===== src/rtl/matrix_scalar_mul_stream.sv =====
// matrix_scalar_mul_stream: streaming multi-lane fixed-point C = A * s with round, shift, saturate and end-of-matrix framing
module matrix_scalar_mul_stream #(
  parameter int DATA_W = 16,
  parameter int FRAC_W = 8,
  parameter int LANES  = 4,
  parameter int ROWS   = 4,
  parameter int COLS   = 4
) (
  input  logic                    clk,
  input  logic                    rst_n,
  input  logic                    in_valid,
  output logic                    in_ready,
  input  logic [LANES*DATA_W-1:0] in_data,
  input  logic                    scalar_we,
  input  logic [DATA_W-1:0]       scalar_in,
  output logic                    scalar_busy,
  output logic                    out_valid,
  input  logic                    out_ready,
  output logic [LANES*DATA_W-1:0] out_data,
  output logic                    out_last,
  output logic                    out_sat
);
  localparam int BEATS = ROWS * COLS / LANES;
  localparam int CW = BEATS > 1 ? $clog2(BEATS) : 1;
  localparam int PW = 2 * DATA_W;
  localparam logic [CW-1:0] LAST = CW'(BEATS - 1);
  localparam logic signed [PW:0] RND = (PW+1)'(2 ** FRAC_W / 2);
  localparam logic signed [PW:0] MAXV = {{(DATA_W+2){1'b0}}, {(DATA_W-1){1'b1}}};
  localparam logic signed [PW:0] MINV = ~MAXV;
  localparam logic [DATA_W-1:0] MAXO = {1'b0, {(DATA_W-1){1'b1}}};
  localparam logic [DATA_W-1:0] MINO = ~MAXO;
  logic [CW-1:0] cnt_q, cnt_d;
  logic [DATA_W-1:0] scalar_q, scalar_d;
  logic s1_valid_q, s1_valid_d, s1_last_q, s1_last_d;
  logic signed [PW-1:0] prod_q [LANES];
  logic signed [PW-1:0] prod_d [LANES];
  logic signed [PW-1:0] ax [LANES];
  logic signed [PW-1:0] sx;
  logic signed [PW:0] rnd [LANES];
  logic signed [PW:0] shf [LANES];
  logic [LANES-1:0] hi, lo;
  logic out_valid_q, out_valid_d, out_last_q, out_last_d, out_sat_q, out_sat_d;
  logic [LANES*DATA_W-1:0] out_data_q, out_data_d;
  logic advance, wr_ok, acc, at_last, upd;
  always_comb begin
    advance     = !(out_valid_q && !out_ready);
    wr_ok       = scalar_we && cnt_q == '0;
    in_ready    = advance && !wr_ok;
    acc         = in_valid && in_ready;
    at_last     = cnt_q == LAST;
    upd         = advance && s1_valid_q;
    cnt_d       = acc ? (at_last ? '0 : cnt_q + CW'(1)) : cnt_q;
    scalar_d    = wr_ok ? scalar_in : scalar_q;
    s1_valid_d  = advance ? acc : s1_valid_q;
    s1_last_d   = acc ? at_last : s1_last_q;
    out_valid_d = advance ? s1_valid_q : out_valid_q;
    out_last_d  = upd ? s1_last_q : out_last_q;
    sx          = PW'($signed(scalar_q));
    out_data_d  = out_data_q;
    for (int i = 0; i < LANES; i++) begin
      ax[i]     = PW'($signed(in_data[i*DATA_W +: DATA_W]));
      prod_d[i] = acc ? ax[i] * sx : prod_q[i];
      rnd[i]    = {prod_q[i][PW-1], prod_q[i]} + RND;
      shf[i]    = rnd[i] >>> FRAC_W;
      hi[i]     = shf[i] > MAXV;
      lo[i]     = shf[i] < MINV;
      out_data_d[i*DATA_W +: DATA_W] = !upd ? out_data_q[i*DATA_W +: DATA_W] :
                                       hi[i] ? MAXO : lo[i] ? MINO : shf[i][DATA_W-1:0];
    end
    out_sat_d = upd ? |(hi | lo) : out_sat_q;
  end
  always_ff @(posedge clk) begin
    if (!rst_n) begin
      cnt_q       <= '0;
      scalar_q    <= '0;
      s1_valid_q  <= 1'b0;
      s1_last_q   <= 1'b0;
      out_valid_q <= 1'b0;
      out_last_q  <= 1'b0;
      out_sat_q   <= 1'b0;
      out_data_q  <= '0;
      for (int i = 0; i < LANES; i++) prod_q[i] <= '0;
    end else begin
      cnt_q       <= cnt_d;
      scalar_q    <= scalar_d;
      s1_valid_q  <= s1_valid_d;
      s1_last_q   <= s1_last_d;
      out_valid_q <= out_valid_d;
      out_last_q  <= out_last_d;
      out_sat_q   <= out_sat_d;
      out_data_q  <= out_data_d;
      for (int i = 0; i < LANES; i++) prod_q[i] <= prod_d[i];
    end
  end
  assign scalar_busy = cnt_q != '0;
  assign out_valid   = out_valid_q;
  assign out_data    = out_data_q;
  assign out_last    = out_last_q;
  assign out_sat     = out_sat_q;
endmodule


===== config.mk =====
export PLATFORM = ihp-sg13g2
export DESIGN_NAME = matrix_scalar_mul_stream
export DESIGN_NICKNAME = d
export VERILOG_FILES = /design/src/rtl/matrix_scalar_mul_stream.sv
export SDC_FILE = /design/constraint.sdc
export NUM_CORES = 2
export LEC_CHECK = 0
export CAP_MARGIN = 20
export CORE_MARGIN = 25
export CORE_UTILIZATION = 65
export CTS_CLUSTER_SIZE = 5
export DETAILED_ROUTE_END_ITERATION = 6
export DONT_BUFFER_PORTS = 1
export GPL_ROUTABILITY_DRIVEN = 0
export PLACE_DENSITY = 0.82
export SYNTH_ARGS = -nofsm -noshare
export SYNTH_HDL_FRONTEND = slang
export SYNTH_SLANG_ARGS = --single-unit

===== constraint.sdc =====
create_clock -name clk -period 6.8 [get_ports clk]
set_input_delay 1.36 -clock clk [delete_from_list [all_inputs] [get_ports clk]]
set_output_delay 1.36 -clock clk [all_outputs]
set_load 0.005 [all_outputs]

* After elaboration in Yosys (flattened, before gate mapping)
Memory sizes are Yosys's and may differ from the RTL's. Cells that the tools add are included.
Storage, ports and cells: word-level logic and storage cells 62, bits of input ports 85, RAM bits 128, bits in registers 87, memories kept 1, output and inout bits 69
Cells by class: order comparisons 8, equality and inequality tests 1, bitwise operators 5, reduce and logical (&&, ||, !) cells 11, $add $sub $neg 5, multipliers 4, multiplexer cells 19
Memory list:
- prod_q | words 4, bits a word 32, read ports 4, clocked after memory_dff 0, wr ports 4, line 35 | logic signed [PW-1:0] prod_q [LANES];
Operators with widths (count):
- $mux W32 | 8
- $add A32 B9 Y33 const B | 4
- $mul A16 B16 Y32 | 4
- $mux W16 | 8
- $gt A25 B16 Y1 const B | 4
- $lt A25 B16 Y1 const B | 4
- $logic_and A1 B1 Y1 | 5
- $or A1 B1 Y1 | 4
- $or A4 B4 Y4 | 1
- $reduce_or A4 Y1 | 1
- $logic_not A1 Y1 | 3
- $add A2 B1 Y2 const B | 1
- $eq A2 B2 Y1 const B | 1
- $logic_not A2 Y1 | 1
- $mux W1 | 2
- $mux W2 | 1
- $reduce_bool A2 Y1 | 1

* Logic depth before layout (Yosys ltp)
depth after elaboration 7, depth in mapped cells 45, depth with buffers taken out 33

* Worst setup path before layout
Ideal clock, no wire load.
path kind input-to-reg, start in in_data[20], end mem prod_q[1][31] (netlist name), library setup time 0.126 ns, data required time 6.674 ns, stages on the path 41, data arrival time 5.640 ns, path buffers 9, path slack 1.034 ns, path through buf_4 nand2_2 and2_1 o21ai_1 buf_2 xor2_1 xor2_1 buf_4 mux2_1 nor4_1 and2_1 buf_1 a21o_1 buf_2 xor2_1 xnor2_1 buf_2 a221oi_1 (+5 left out) a21oi_1 nor3_1 o21ai_1 a21oi_2 o21ai_1 and2_1 o21ai_1 nand2_2 a221oi_1 o21ai_1 buf_4 a221oi_1 buf_4 o21ai_1 a221oi_1 xnor2_1 nand2_1 a21oi_1
RTL lines:
- start: declaration | line 13 | input logic [LANES*DATA_W-1:0] in_data,
- end: declaration | line 35

==> impl_metrics.ini <==
[outcome]
status = finished with violations
violations = fanout limit

[cts]
post_cts_resized = 0
max-clock-path-buffers = 3
clock_latency_ns = 0.35
cts_inserted_buffers = 49
cts_tree = done
root_buffer = buf_16
h-tree-depth = 5
clock_sinks = 187
clkSlewWorstSetupHoldPaths_ns = 0.03

[min_path]
hold_depth = 2
worstHoldPathType = flip-flop to flip-flop
holdPathEnd = out_last
hp-start = s1_last_q

[critical_path]
timing.rr.start = scalar_q[8]
cpMostUsedCell = o21ai_1
cp_slowest_cell = a221oi_1
cp-start-kind = input port
cp_max_fo = 33
arrival_ns = 6.60
regToRegSetupSlack_ns = 0.69
critPathRequiredTime_ns = 6.99
end_kind = flip-flop
slowest_delay_ns = 0.41
r2r_cells = 37
rr_endpoint = prod_q[0][30]
crit_type = input port to flip-flop

[timing]
layout_min_cycle_time_ns = 6.41
grt_setup_unrepaired = no
worstMarginPinSlew_ns = 0.618
layout_setup_ws_ns = 0.389
slew_violations = 0
finalSetupViolCount = 0
finalCritPeriodShare = 0.943
fmaxAchievable_mhz = 156
drv_fanout = 1
clock_skew_ns = 0.0519
setup_tns_ns = 0
finalHoldViolCount = 0
slew_headroom = 0.753

[cells_and_area]
final_cell_mix = nand2_1 (1862), xnor2_1 (1696), o21ai_1 (1017), nor2_1 (809), a21oi_1 (733)
final_common_cell = nand2_1
area_delta_synth_final_pct = -3.81
diodes = 0
finalNetCount = 9700
drive_gt1_frac = 0.0121

[pwr]
power_density_mw_per_mm2 = 117
p_int_uw = 6260
irDropWorstVdd_mv = 7.20
power.static_leakage_uw = 4.21
seqPwrFrac = 0.167
p_sw_uw = 5930
swShare = 0.486
p_comb_frac = 0.710
clkPwrFrac = 0.123
finalPower_uw = 12200

[run]
drv_cap = 0

[synth]
avgSynthCellArea_um2 = 10.7
ys.flop_type = dfrbpq_1
synth-seq-area-share = 0.0848
ys_warn_count = 1
synth_cell_types = 35
synthCells = 10100
synth_seq_cells = 187
synth.cell_area_mm2 = 0.108

[global_route]
grt_pass1_wl_mm = 382
antenna_found_initial = 3
grt_pass1_vias = 57200
grt_max_degree = 84
track_usage = 0.150
grt_remaining_overflow = 0

[die]
die_x_um = 458
dieArea_mm2 = 0.209
rows = 107
tap_cells = 0
coreArea_mm2 = 0.165
dieHeight_um = 458
pin_count = 154
initial_core_util = 0.656

[detailed_routing]
wl_per_cell_um = 25.9
drc_errors = 0
routed_wl_mm = 250
drtIter0Drc = 5195
postRouteAntennaNets = 0
viasPerCell = 6.50
vias = 62500
dr.pass1.iters = 7

[placed_design]
portBuffers = 0
hpwl_mm = 205
place_ws_ns = 0.149
[power groups by stage]
stage / combinational [uW] / sequential (uW) / clock [uW]
finish: 8660 / 2040 / 1500
global route: 9490 / 2060 / 1570
CTS: 8540 / 2040 / 1520
detailed placement: 8510 / 2050 / 0
global placement: 8200 / 2040 / 0
floorplan: 7090 / 1950 / 0
[kinds of logic (layout without fill, tap and decap cells)]
family,count (synthesis),in the layout,synth area share
muxes,44,44,0.00739
and+or+nand+nor,4163,4163,0.311
buffers and inverters,1370,718,0.112
xor gates and xnor gates,2193,2193,0.295
AOI/OAI and AO/OA,2126,2126,0.190
other,1,187,0.0000672
DFF,187,187,0.0848
[final cells by class]
class	instances	area [um^2]
fill	9326	60700
inverter	261	1420
timing repair buffer	403	2970
sequential	187	9160
multi-input combinational	8526	86700
tie	187	1360
clock buffer	49	2220
clock inverter	5	27.2
[how the worst max path moves through the flow]
stage | slack (ns) | to | startpoint | cells after the start
6_report | 0.39 | prod_q[0][30] | in_data[0] | 33
5_1_grt | 0.05 | prod_q[3][30] | scalar_q[2] | 38
4_1_cts | 0.55 | prod_q[1][30] | in_data[21] | 33
3_5_place_dp | 0.15 | prod_q[1][30] | in_data[21] | 33
3_3_place_gp | 0.34 | prod_q[1][30] | in_data[21] | 33
2_1_floorplan | 1.03 | prod_q[1][31] | in_data[20] | 41
[routing by layer]
metal,wire length [um],vias to the layer above,track usage,part of all wire
Metal5,1940,-,0.00171,0.0078
Metal2,112000,27900,0.352,0.45
Metal4,25600,135,0.0128,0.10
Metal1,-,31200,-,-
Metal3,110000,3341,0.243,0.44
[stage by stage]
stage / instances / utilization / hold slack [ns] / area, um^2
floorplan: 10300 / - / 0.273 / 109000
global placement: 9562 / 0.617 / 0.283 / 102000
detailed placement: 9562 / 0.617 / 0.289 / 102000
CTS: 9616 / 0.631 / 0.291 / 104000
global route: 9618 / 0.631 / 0.315 / 104000
finish: 9618 / 0.631 / 0.294 / 104000
[synthesized netlist by cell type (16+ instances only)]
cell type	n	area, um^2
nand2_1	1862	13500
xnor2_1	1696	24600
o21ai_1	1017	9230
nor2_1	809	5870
buf_1	752	5460
a21oi_1	733	6650
xor2_1	497	7210
and2_1	352	3190
or2_1	280	2540
inv_1	261	1420
nand2b_1	227	2060
buf_2	198	1800
dfrbpq_1	187	9160
nand3_1	176	1600
a21o_1	160	2030
a22oi_1	132	1430
nor2b_1	130	1180
nor3_1	98	889
nand4_1	89	969
buf_4	73	1060
a221oi_1	72	1050
buf_8	70	1650
mux2_1	44	798
and3_1	32	406
nand2_2	26	283
or3_1	24	305
nand3b_1	22	279
buf_16	16	726
nor4_1	16	174
[sequential cells by signal (all words and copies together), names as in the netlist]
signal      cells
out_data       64
out_valid       1
out_sat         1
cnt_q           2
s1_last_q       1
out_last        1
s1_valid_q      1
prod_q        100
scalar_q       16
[critical path: cells and delay by family]
kind            cells  cell delay [ns]
compound gates     18             3.03
simple gates       10             1.48
buf+inv             1             0.09
xor+xnor            4             0.64
[what timing repair did]
item	4_1_cts	5_1_grt
endpoints found under the hold margin	0	0
setup endpoints to repair	0	1
setup buffers	0	2
hold buffers	0	0
(Power assumes the default switching activity.)
